--- src/rtl/memory_stage_pkg.sv ---
// memory_stage_pkg
// Types and constants shared by the MEM stage and its load formatter:
//   mem_state_t   - access FSM states (IDLE, WAIT)
//   F3_*          - funct3 encodings for load/store widths
//   control_type  - pipeline control bundle fields used by the MEM stage
package memory_stage_pkg;

  typedef enum logic {
    IDLE = 1'b0,
    WAIT = 1'b1
  } mem_state_t;

  localparam logic [2:0] F3_B  = 3'b000;
  localparam logic [2:0] F3_H  = 3'b001;
  localparam logic [2:0] F3_W  = 3'b010;
  localparam logic [2:0] F3_BU = 3'b100;
  localparam logic [2:0] F3_HU = 3'b101;

  typedef struct packed {
    logic       reg_write;
    logic       mem_read;
    logic       mem_write;
    logic [2:0] funct3;
  } control_type;

endpackage

--- src/rtl/memory_stage_load_formatter.sv ---
// load_formatter
// Combinational extraction of a byte/half/word from a 32-bit read word,
// followed by sign or zero extension according to funct3.
// Ports:
//   rdata  [31:0] - raw word from data memory
//   addr   [1:0]  - byte offset within the word
//   funct3 [2:0]  - load width / signedness
//   result [31:0] - formatted load value
module load_formatter
  import memory_stage_pkg::*;
(
  input  logic [31:0] rdata,
  input  logic [1:0]  addr,
  input  logic [2:0]  funct3,
  output logic [31:0] result
);

  function automatic logic signed [31:0] sext8(input logic signed [7:0] v);
    return 32'(v);
  endfunction

  function automatic logic signed [31:0] sext16(input logic signed [15:0] v);
    return 32'(v);
  endfunction

  logic [7:0]  lane_b;
  logic [15:0] lane_h;

  always_comb begin
    lane_b = 8'h00;
    lane_h = 16'h0000;
    case (addr)
      2'd0: begin lane_b = rdata[7:0];   lane_h = rdata[15:0];  end
      2'd1: begin lane_b = rdata[15:8];  lane_h = rdata[23:8];  end
      2'd2: begin lane_b = rdata[23:16]; lane_h = rdata[31:16]; end
      // Offset 3 halfword is misaligned and never issued by the core;
      // wrap around so the output is still well defined.
      default: begin lane_b = rdata[31:24]; lane_h = {rdata[7:0], rdata[31:24]}; end
    endcase
  end

  always_comb begin
    result = rdata;
    case (funct3)
      F3_B:    result = sext8(lane_b);
      F3_H:    result = sext16(lane_h);
      F3_BU:   result = {24'h000000, lane_b};
      F3_HU:   result = {16'h0000, lane_h};
      default: result = rdata;
    endcase
  end

endmodule

--- src/rtl/memory_stage.sv ---
// memory_stage
// MEM stage of the five-stage RV32I core: issues loads/stores over a
// request/ready data-memory port, stalls the front of the pipeline while an
// access is outstanding, formats load data and holds the MEM/WB register.
// Ports:
//   clk, reset_n                 - clock, asynchronous active-low reset
//   alu_data_in, memory_data_in  - EX/MEM address/result and store data
//   control_in                   - EX/MEM control bundle
//   mem_forward_data             - combinational MEM-stage forwarding source
//   dmem_req/we/addr/wdata/be    - data-memory request side
//   dmem_ready, dmem_rdata       - data-memory response side
//   stall_out                    - freezes PC, IF/ID, ID/EX, EX/MEM
//   control_out, alu_data_out,
//   load_data_out                - MEM/WB register
//   misaligned_out, bus_error_out- registered one-cycle fault pulses
module memory_stage
  import memory_stage_pkg::*;
#(
  parameter int TIMEOUT = 255
) (
  input  logic        clk,
  input  logic        reset_n,
  input  logic [31:0] alu_data_in,
  input  logic [31:0] memory_data_in,
  input  control_type control_in,
  output logic [31:0] mem_forward_data,
  output logic        dmem_req,
  output logic        dmem_we,
  output logic [31:0] dmem_addr,
  output logic [31:0] dmem_wdata,
  output logic [3:0]  dmem_be,
  input  logic        dmem_ready,
  input  logic [31:0] dmem_rdata,
  output logic        stall_out,
  output control_type control_out,
  output logic [31:0] alu_data_out,
  output logic [31:0] load_data_out,
  output logic        misaligned_out,
  output logic        bus_error_out
);

  localparam int CNT_W = (TIMEOUT < 2) ? 1 : $clog2(TIMEOUT + 1);

  mem_state_t       state;
  logic [CNT_W-1:0] cnt;

  logic [1:0]  a;
  logic        mem_op;
  logic        misaligned;
  logic        issue;
  logic        at_limit;
  logic        complete;
  logic [31:0] load_fmt;
  control_type squashed;

  control_type ctrl_p1;
  logic [31:0] alu_p1;
  logic [31:0] load_p1;
  logic        misaligned_p1;
  logic        bus_error_p1;

  // ---- stage p0: address decode, request and lane steering (combinational)
  assign a                = alu_data_in[1:0];
  assign mem_forward_data = alu_data_in;
  assign mem_op           = control_in.mem_read | control_in.mem_write;

  always_comb begin
    misaligned = 1'b0;
    if (control_in.funct3[1:0] == 2'b01 && a[0])        misaligned = 1'b1;
    if (control_in.funct3[1:0] == 2'b10 && a != 2'b00)  misaligned = 1'b1;
  end

  assign issue    = mem_op & ~misaligned;
  assign at_limit = (state == WAIT) && (cnt == CNT_W'(TIMEOUT - 1));

  // reset_n gates the request so an in-flight access is abandoned at once.
  assign dmem_req = reset_n & ((state == IDLE) ? issue : 1'b1);
  // Stall drops on the completing cycle so EX/MEM advances with the result;
  // it also drops on the timeout cycle so the faulting access is squashed
  // rather than re-issued.
  assign stall_out = reset_n & ~dmem_ready &
                     ((state == IDLE) ? issue : ~at_limit);
  assign complete  = dmem_req & dmem_ready;

  assign dmem_we   = dmem_req & control_in.mem_write;
  assign dmem_addr = {alu_data_in[31:2], 2'b00};

  always_comb begin
    dmem_be    = 4'b1111;
    dmem_wdata = memory_data_in;
    case (control_in.funct3[1:0])
      2'b00: begin
        dmem_be    = 4'b0001 << a;
        dmem_wdata = {4{memory_data_in[7:0]}};
      end
      2'b01: begin
        dmem_be    = 4'b0011 << a;
        dmem_wdata = {2{memory_data_in[15:0]}};
      end
      default: ;
    endcase
  end

  always_comb begin
    squashed           = control_in;
    squashed.reg_write = 1'b0;
    squashed.mem_read  = 1'b0;
    squashed.mem_write = 1'b0;
  end

  load_formatter u_load_formatter (
    .rdata  (dmem_rdata),
    .addr   (a),
    .funct3 (control_in.funct3),
    .result (load_fmt)
  );

  // ---- stage p1: access FSM and MEM/WB register
  always_ff @(posedge clk or negedge reset_n) begin
    if (!reset_n) begin
      state         <= IDLE;
      cnt           <= '0;
      ctrl_p1       <= '0;
      alu_p1        <= '0;
      load_p1       <= '0;
      misaligned_p1 <= 1'b0;
      bus_error_p1  <= 1'b0;
    end else begin
      misaligned_p1 <= 1'b0;
      bus_error_p1  <= 1'b0;
      case (state)
        IDLE: begin
          if (!mem_op || complete) begin
            ctrl_p1 <= control_in;
            alu_p1  <= alu_data_in;
            load_p1 <= load_fmt;
          end else if (misaligned) begin
            ctrl_p1       <= squashed;
            alu_p1        <= alu_data_in;
            misaligned_p1 <= 1'b1;
          end else begin
            ctrl_p1 <= '0;
            cnt     <= '0;
            state   <= WAIT;
          end
        end
        WAIT: begin
          if (dmem_ready) begin
            ctrl_p1 <= control_in;
            alu_p1  <= alu_data_in;
            load_p1 <= load_fmt;
            state   <= IDLE;
          end else if (at_limit) begin
            ctrl_p1      <= '0;
            bus_error_p1 <= 1'b1;
            state        <= IDLE;
          end else begin
            ctrl_p1 <= '0;
            cnt     <= cnt + CNT_W'(1);
          end
        end
        default: state <= IDLE;
      endcase
    end
  end

  assign control_out    = ctrl_p1;
  assign alu_data_out   = alu_p1;
  assign load_data_out  = load_p1;
  assign misaligned_out = misaligned_p1;
  assign bus_error_out  = bus_error_p1;

endmodule

--- config.mk ---
export PLATFORM = asap7
export DESIGN_NAME = memory_stage
export DESIGN_NICKNAME = d
export VERILOG_FILES = /design/src/rtl/memory_stage_pkg.sv /design/src/rtl/memory_stage_load_formatter.sv /design/src/rtl/memory_stage.sv
export SDC_FILE = /design/constraint.sdc
export NUM_CORES = 1
export LEC_CHECK = 0
export BUFFER_PORTS_ARGS = -buffer_cell BUFx2_ASAP7_75t_R
export CAP_MARGIN = 15
export CORE_UTILIZATION = 50
export CORNER = BC
export CTS_CLUSTER_SIZE = 28
export DETAILED_ROUTE_END_ITERATION = 6
export GPL_TIMING_DRIVEN = 0
export MAX_ROUTING_LAYER = M5
export PLACE_DENSITY_LB_ADDON = 0.25
export SETUP_SLACK_MARGIN = 5.0
export SYNTH_ARGS = -nofsm -noshare
export SYNTH_HDL_FRONTEND = slang
export SYNTH_SLANG_ARGS = --single-unit
--- constraint.sdc ---
# times in ps, capacitances in fF
create_clock -name clk -period 250 [get_ports clk]
set_input_delay 50 -clock clk [delete_from_list [all_inputs] [get_ports clk]]
set_output_delay 50 -clock clk [all_outputs]
set_load 1 [all_outputs]
# Yosys cells after proc, flatten, opt, wreduce, memory -nomap -nowiden
# Cells that the tools add are included.
# Widths: inputs -> output; s select.
[op_classes]
n_addsub = 1
eq_ne = 15
shifts = 2
mux = 36
bitwise_logic = 11
reduce_logical = 12
[ops]
columns = ["op", "n"]
rows = [
  ["$pmux 32 s2", 3],
  ["$mux 32", 5],
  ["$pmux 32 s4", 1],
  ["$pmux 16 s3", 1],
  ["$mux 8", 4],
  ["$pmux 8 s3", 1],
  ["$pmux 8 s2", 1],
  ["$mux 1", 14],
  ["$mux 6", 2],
  ["$pmux 6 s2", 1],
  ["$ne 2x2->1 const B", 5],
  ["$add 8x1->8 const B", 1],
  ["$eq 8x8->1 const B", 1],
  ["$pmux 4 s2", 1],
  ["$and 1x1->1", 6],
  ["$eq 3x3->1 const B", 2],
  ["$eq 2x1->1 const B", 2],
  ["$eq 2x2->1 const B", 2],
  ["$logic_not 2->1", 2],
  ["$not 1->1", 4],
  ["$reduce_and 2->1", 2],
  ["$reduce_and 4->1", 1],
  ["$shl 1x2->4 const A", 1],
  ["$shl 2x2->4 const A", 1],
  ["other kinds (11)", 13],
]
[word_totals]
register_bits = 81
in_bits = 105
out_inout_bits = 175
word_cells = 87

# Longest topological paths before layout
# Gate-level depths: netlist of the first run.
[logic_depth]
word_depth = 12
ltp_mapped = 7
mapped_depth_nobuf = 5

# By module
# From an unflattened synthesis of the first run, not the netlist that was laid out.
[hier_totals]
cells_unflattened = 659
hier_area_um2 = 79.330
[by_module_without_submodules]
columns = ["module", "n_inst", "cells_each", "area_per_inst_um2", "seq_area_each_um2"]
rows = [
  ["memory_stage", 1, 542, 67.549, 30.705],
  ["load_formatter", 1, 117, 11.781, 0.000],
]

# Worst setup path before layout of the first run
# OpenSTA, ideal clock, no wires.
[synth_timing]
path_type = "input to output"
startpoint = "input control_in[0] (netlist name)"
endpoint = "output stall_out"
t_arrival_ps = 157.7
required_time_ps = 200.0
path_slack_ps = 42.3
stages = 6
n_path_buf = 1
cell_sequence = "BUFx4f -> XOR2x1 -> AOI221x1 -> OR2x2 -> AND2x2 -> AND3x1"
[synth_between]
elab_chain_cells = 8
elab_cells_between_ends = 10
classes_between = "2 x eq/ne; 3 x mux; 3 x bitwise; 2 x reduce/logical"
[synth_lines]
columns = ["element", "line", "text"]
rows = [
  ["start, declared", "memory_stage.sv:25", "input control_type control_in,"],
  ["$eq 2x1->1", "memory_stage.sv:69", "if (control_in.funct3[1:0] == 2'b01 && a[0]) misaligned = 1'b1;"],
  ["$logic_and 1x1->1", "memory_stage.sv:69", ""],
  ["$mux 1", "memory_stage.sv:69", ""],
  ["$mux 1 (*)", "memory_stage.sv:70", "if (control_in.funct3[1:0] == 2'b10 && a != 2'b00) misaligned = 1'b1;"],
  ["$not 1->1 (*)", "memory_stage.sv:73", "assign issue = mem_op & ~misaligned;"],
  ["$and 1x1->1 (*)", "memory_stage.sv:73", ""],
  ["$mux 1 (*)", "memory_stage.sv:82", "((state == IDLE) ? issue : ~at_limit);"],
  ["$and 1x1->1 (*)", "memory_stage.sv:81", "assign stall_out = reset_n & ~dmem_ready &"],
  ["end, declared", "memory_stage.sv:34", "output logic stall_out,"],
]
# Mark *: on every way between the ends. The rest lies on a longest branch, timed or not.

# Worst setup path after layout of the first run
[layout_timing]
startpoint = "register cnt[5]"
endpoint = "output stall_out"
[layout_between]
elab_chain_cells = 5
[layout_lines]
columns = ["element", "line", "text"]
rows = [
  ["start, declared", "memory_stage.sv:45", "logic [CNT_W-1:0] cnt;"],
  ["start signal, assigned", "memory_stage.sv:159", "cnt <= cnt + CNT_W'(1);"],
  ["$eq 8x8->1", "memory_stage.sv:74", "assign at_limit = (state == WAIT) && (cnt == CNT_W'(TIMEOUT - 1));"],
  ["$logic_and 1x1->1", "memory_stage.sv:74", ""],
  ["$not 1->1", "memory_stage.sv:82", ""],
  ["$mux 1", "memory_stage.sv:82", ""],
  ["$and 1x1->1", "memory_stage.sv:81", ""],
]
# No other way between the ends.

==> results of run 1 <==
[through the flow]
step	hold slack [ps]	instance area, µm²
5_1_grt	5.131	109.2
6_report	6.897	109.2
3_3_place_gp	38.62	105.4
2_1_floorplan	33.10	82.68
3_5_place_dp	38.80	106.1
4_1_cts	5.456	108.1
[critical path: stages (launching register included)]
cell and delay (ps):
DFFASRHQNx1 48, OR3x1 26, OR5x1 39, AND3x1 16
BUFx2 14
[area by class of cell]
class / instances / share of cell area
plain buffers: 115 / 0.08013
clock buffers: 12 / 0.01429
clock inverters: 3 / 0.002404
inverters: 101 / 0.04046
multi-input cells: 359 / 0.3235
flip-flops and latches: 81 / 0.2813
well taps: 92 / 0.02457
tie cells: 83 / 0.03325
repair buffers: 289 / 0.2002
[state kept, by name, summed over array words and instances (netlist names)]
register,flops
state,1
cnt,8
alu_data_out,32
load_data_out,32
bus_error_out,1
control_out,6
misaligned_out,1
[worst min path at each step]
stage / start / to / slack (ps)
final: reset_n / load_data_out[28]$_DFFE_PN0P_ / 7
after floorplan: reset_n / alu_data_out[0]$_DFFE_PN0P_ / 33
after global placement: load_data_out[11]$_DFFE_PN0P_ / load_data_out[11]$_DFFE_PN0P_ / 39
after detailed placement: load_data_out[10]$_DFFE_PN0P_ / load_data_out[10]$_DFFE_PN0P_ / 39
after CTS: reset_n / load_data_out[28]$_DFFE_PN0P_ / 5
after global routing: reset_n / load_data_out[28]$_DFFE_PN0P_ / 5
[cells in the final DEF, fill, tap and decap left out, drive strengths merged, types with 3 or more instances in the layout]
master     Yosys  routed
NAND2         16      16
BUF          115     416
AOI221         3       3
OAI21         14      14
OR3           15      15
NOR2          38      38
AND3           6       6
AND2          57      57
DFFASRHQN     81      81
OA21          50      50
INV          101     104
AO221          8       8
OAI22          8       8
AO21          91      91
OR4           20      20
OA211         13      13
TIEHI          1      81
OR2            6       6
[routing by layer]
metal / part of all wire / GRT usage / vias up
M7: 0 / - / -
M5: 0.049 / 0.03683 / 0
M4: 0.16 / 0.05814 / 123
M3: 0.44 / 0.2144 / 585
M6: 0 / - / 0
M1: - / - / 2754
M2: 0.35 / 0.2584 / 3617
[cell families after synthesis]
kind of cell	after synthesis	synth area share
AO/OA/AOI/OAI	195	0.2572
AND/OR/NAND/NOR	163	0.1868
XOR/XNOR	1	0.002211
buffers and inverters	216	0.1647
other	2	0.001105
flip-flops	81	0.3880
[where the power goes]
group          internal (mW)  switching [mW]  total (mW)  leakage (nW)
sequential             0.546          0.0616       0.607          9.34
combinational          0.386           0.341       0.727          44.4
clock                  0.165           0.170       0.335          1.49
[what timing repair did]
action	CTS	global route
cloned	0	1
hold buffers	0	0
resized for setup	3	6
endpoints found under the setup margin	12	19
setup buffers	2	9
pin swaps	0	0
==> run summary, run 1 <==
Root buffer cell -> BUFx4
Async SR Flop Fraction -> 1.000
CTS tree -> done
M4 routed WL -> 334 µm
Register Area -> 30.71 µm²
Filler cells -> 927
Leading register cell type out of synthesis -> DFFASRHQNx1
Crit path from -> cnt[5]$_DFFE_PN0P_
Largest net degree at the start of global routing -> 34
Clock insertion delay at the later pin of the skew report -> 48 ps
# placed instances -> 1,108
Post-synth top area cell -> DFFASRHQNx1
WL M2 -> 729 µm
Place WS -> -18.94 ps
Initial core utilization -> 0.5086
GRT overflow -> 0
Clk sinks -> 81
# nets final -> 1,144
Worst-path clk slew -> 19 ps
Top-count cell post-synth -> BUFx2
DRC viols -> 0
Outcome -> completed
Boundary pin count -> 280
Hold Fails Final Rpt -> 0
H-tree depth -> 3
Yosys cell types -> 34
Post-route minimum period -> 240.7 ps
RR Endpoint -> control_out[2]$_DFF_PN0_
HPWL after DPL -> 1.698 mm
Syn avg cell area -> 0.1203 µm²
Yosys Warn Count -> 1
Synth top cells by count -> 105 x BUFx2, 101 x INVx1, 90 x AO21x1, 81 x DFFASRHQNx1, 57 x AND2x2
Row count -> 46
Critical path required time -> 200 ps
Crit end category -> output port
Port-buffer cells -> 275
Share of cells above drive strength 1 -> 0.5244
Sequential-to-total area share from yosys stat -> 0.3880
Max_cap viols -> 0
Number of buffers created by CTS -> 9
1st-iter DRT viols -> 147
Die span in x -> 14.58 µm
Worst Path Max Fanout -> 3
Setup TNS -> 0 ps
1st-pass router iterations -> 4
Worst Slack Setup Final -> 9.307 ps
Fin Clk Skew -> 2.662 ps
Share of Yosys cell area claimed by the top area cell type -> 0.3880
Mapped Area -> 79.14 µm²
CP endpoint -> stall_out
Multi-input combinational cell area -> 35.31 µm²
HP Class -> in -> async
Inserted Diodes -> 0
WL M3 -> 901 µm
First-pass GRT wire length -> 3.156 mm
Synth Register Bits -> 81
Die Ht -> 14.58 µm
Fin util -> 0.7016
Least-Margin Pin Slew -> 73.35 ps
Largest cells by area after synthesis -> DFFASRHQNx1 39%, AO21x1 9.9%, BUFx2 9.7%
Layout area overhead -> 37.95%
Critical path class -> reg -> out
R2r setup slk -> 48 ps
RePlAce Congestion -> 0.6383
Clock buffer depth -> 2
Total power -> 1.669 mW
Total GRT Usage -> 0.1498
Non-Filler Instances -> 1,135
Power Dens Cells -> 15,290 nW/µm²
Vias per cell -> 6.237
WL per Instance -> 1.821 µm
Pleak -> 55.20 nW
Die area -> 212.6 µm²
Max VDD drop -> 4.565 mV
Crit path DAT -> 191 ps
Antenna viol nets, final -> 0
Core area -> 155.6 µm²
RSZ-0062 raised after global routing -> true
Number of global-route vias before repair -> 6,523
Fmax -> 4155 MHz
Rel. slew slack -> 0.7708
Final setup viols -> 0
Wirelength, routed -> 2.067 mm
CP startpoint kind -> flop
Reg2Reg Depth -> 7
Final Cycle Share -> 0.9628
Cell count after synthesis -> 658
Routed vias -> 7,079
RR Startpoint -> state$_DFF_PN0_
Final Slew Violations -> 0
Note: power is estimated with default switching activity, not from simulation.
==> inputs of run 2 (changes only) <==
--- a/config.mk
+++ b/config.mk
@@ -9,9 +9,8 @@
 export CAP_MARGIN = 15
 export CORE_UTILIZATION = 50
 export CORNER = BC
-export CTS_CLUSTER_SIZE = 28
 export DETAILED_ROUTE_END_ITERATION = 6
-export GPL_TIMING_DRIVEN = 0
+export GPL_TIMING_DRIVEN = 1
 export MAX_ROUTING_LAYER = M5
 export PLACE_DENSITY_LB_ADDON = 0.25
 export SETUP_SLACK_MARGIN = 5.0
==> constraint.sdc (replaced) <==
# times in ps, capacitances in fF
create_clock -name clk -period 290 [get_ports clk]
set_input_delay 58 -clock clk [delete_from_list [all_inputs] [get_ports clk]]
set_output_delay 58 -clock clk [all_outputs]
set_load 1 [all_outputs]
==> run 2 against run 1 <==
  * Global-route usage decreased by 0.92 points
  * Combinational power decreased by 22%
  * Via count shrank 6.8%
  * Critical path depth up 2
  * Largest cell class unchanged
  * Sequential power decreased by 13%
  * Register-to-register slack gained 29 ps
  * Clock power is 8.7% lower
  * Die area unchanged
==> run summary, run 2 (synthesis results as in run 1) <==
Share of cells above drive strength 1 -> 0.4723
Total GRT Usage -> 0.1406
Inserted Diodes -> 0
Total power -> 1.399 mW
Fin util -> 0.6483
DRC viols -> 0
Antenna viol nets, final -> 0
Row count -> 46
Crit path DAT -> 202 ps
HPWL after DPL -> 1.520 mm
Crit end category -> output port
Place WS -> 32.93 ps
RePlAce Congestion -> 0.6534
Rel. slew slack -> 0.5709
GRT overflow -> 0
Max VDD drop -> 4.175 mV
Power Dens Cells -> 13,870 nW/µm²
Worst-path clk slew -> 19 ps
Most common cell after layout, fill and taps aside -> BUFx2
Routed vias -> 6,598
# nets final -> 1,038
Number of buffers created by CTS -> 9
Worst Slack Setup Final -> 30.50 ps
# placed instances -> 1,011
Max_cap viols -> 0
Most frequent cells in the layout -> 279 x BUFx2, 100 x INVx1, 90 x AO21x1
Reg2Reg Depth -> 5
Layout area overhead -> 27.47%
CP startpoint kind -> flop
Largest net degree at the start of global routing -> 53
Core area -> 155.6 µm²
Boundary pin count -> 280
Die Ht -> 14.58 µm
Final Cycle Share -> 0.8948
DP Area -> 98.63 µm²
Number of global-route vias before repair -> 6,166
HP Class -> in -> async
Critical path class -> reg -> out
Hold-fix buffers at CTS -> 0
Post-route minimum period -> 259.5 ps
Final Slew Violations -> 0
Initial core utilization -> 0.5086
Worst Path Max Fanout -> 11
Non-Filler Instances -> 1,030
Final instance area -> 100.9 µm²
Outcome -> completed
1st-iter DRT viols -> 220
Fmax -> 3854 MHz
H-tree depth -> 3
Root buffer cell -> BUFx4
Pleak -> 49.33 nW
Hold_ws -> 16.05 ps
Die area -> 212.6 µm²
WL per Instance -> 1.843 µm
Clk sinks -> 81
Fin Clk Skew -> 3.007 ps
Critical path required time -> 232 ps
Filler cells -> 928
RSZ-0062 raised after global routing -> false
Clock buffer depth -> 2
Port-buffer cells -> 277
Wirelength, routed -> 1.898 mm
Vias per cell -> 6.406
Hold Fails Final Rpt -> 0
Setup TNS -> 0 ps
CTS tree -> done
Least-Margin Pin Slew -> 137.3 ps
Die span in x -> 14.58 µm
Final setup viols -> 0
First-pass GRT wire length -> 2.978 mm
Clock insertion delay at the later pin of the skew report -> 47 ps
1st-pass router iterations -> 4
[run 2: changes by cell type in the layout (fill, tap and decap cells not counted), sizes merged]
| cell | before | now |
|---|---|---|
| INV | 104 | 103 |
| BUF | 416 | 312 |
[run 2: critical path, stage by stage, from the launching register on]
cell and delay (ps):
DFFASRHQNx1 45, BUFx3 19, INVx2 19, OR2x2 22, AND2x2 15, AND3x1 17, BUFx2 14
[run 2: area by class of cell]
| class | count | area [µm²] | area share |
|---|---|---|---|
| Tie cell | 83 | 3.630 | 0.03599 |
| Clock inverter | 2 | 0.2041 | 0.002023 |
| Clock buffer | 14 | 1.764 | 0.01749 |
| Inverter | 101 | 4.432 | 0.04394 |
| Multi-Input combinational cell | 359 | 35.31 | 0.3501 |
| Tap cell | 92 | 2.683 | 0.02659 |
| Sequential cell | 81 | 30.71 | 0.3044 |
| Timing Repair Buffer | 298 | 22.15 | 0.2195 |
[run 2: repair_timing]
action | in CTS | in global routing
gates resized for setup | 1 | 0
setup buffers | 0 | 3
cloned | 0 | 0
setup endpoints to repair | 1 | 1
[run 2: worst paths after layout]
path	startpoint	to	slack, ps
worst max-delay path	state$_DFF_PN0_	stall_out	31
worst min-delay path	reset_n	load_data_out[9]$_DFFE_PN0P_	16
worst max register to register	cnt[3]$_DFFE_PN0P_	cnt[4]$_DFFE_PN0P_	76
worst min register to register	load_data_out[10]$_DFFE_PN0P_	load_data_out[10]$_DFFE_PN0P_	39
max in group asynchronous	reset_n	alu_data_out[4]$_DFFE_PN0P_	191
min in group clk	control_in[5]	control_out[5]$_DFF_PN0_	20
[run 2: routing by layer]
metal  wire length, µm  global-route usage  vias up
M5                 106             0.04131        0
M4                 271             0.04917      119
M6                   0                   -        0
M2                 731              0.2555     3414
M3                 788              0.1896      522
M7                   0                   -        -
M1                   -                   -     2543
[run 2: power by group]
part | total, mW | leakage, nW | internal [mW] | switching, mW
clock | 0.306 | 1.62 | 0.158 | 0.148
sequential | 0.529 | 9.34 | 0.471 | 0.0584
combinational | 0.565 | 38.4 | 0.293 | 0.272
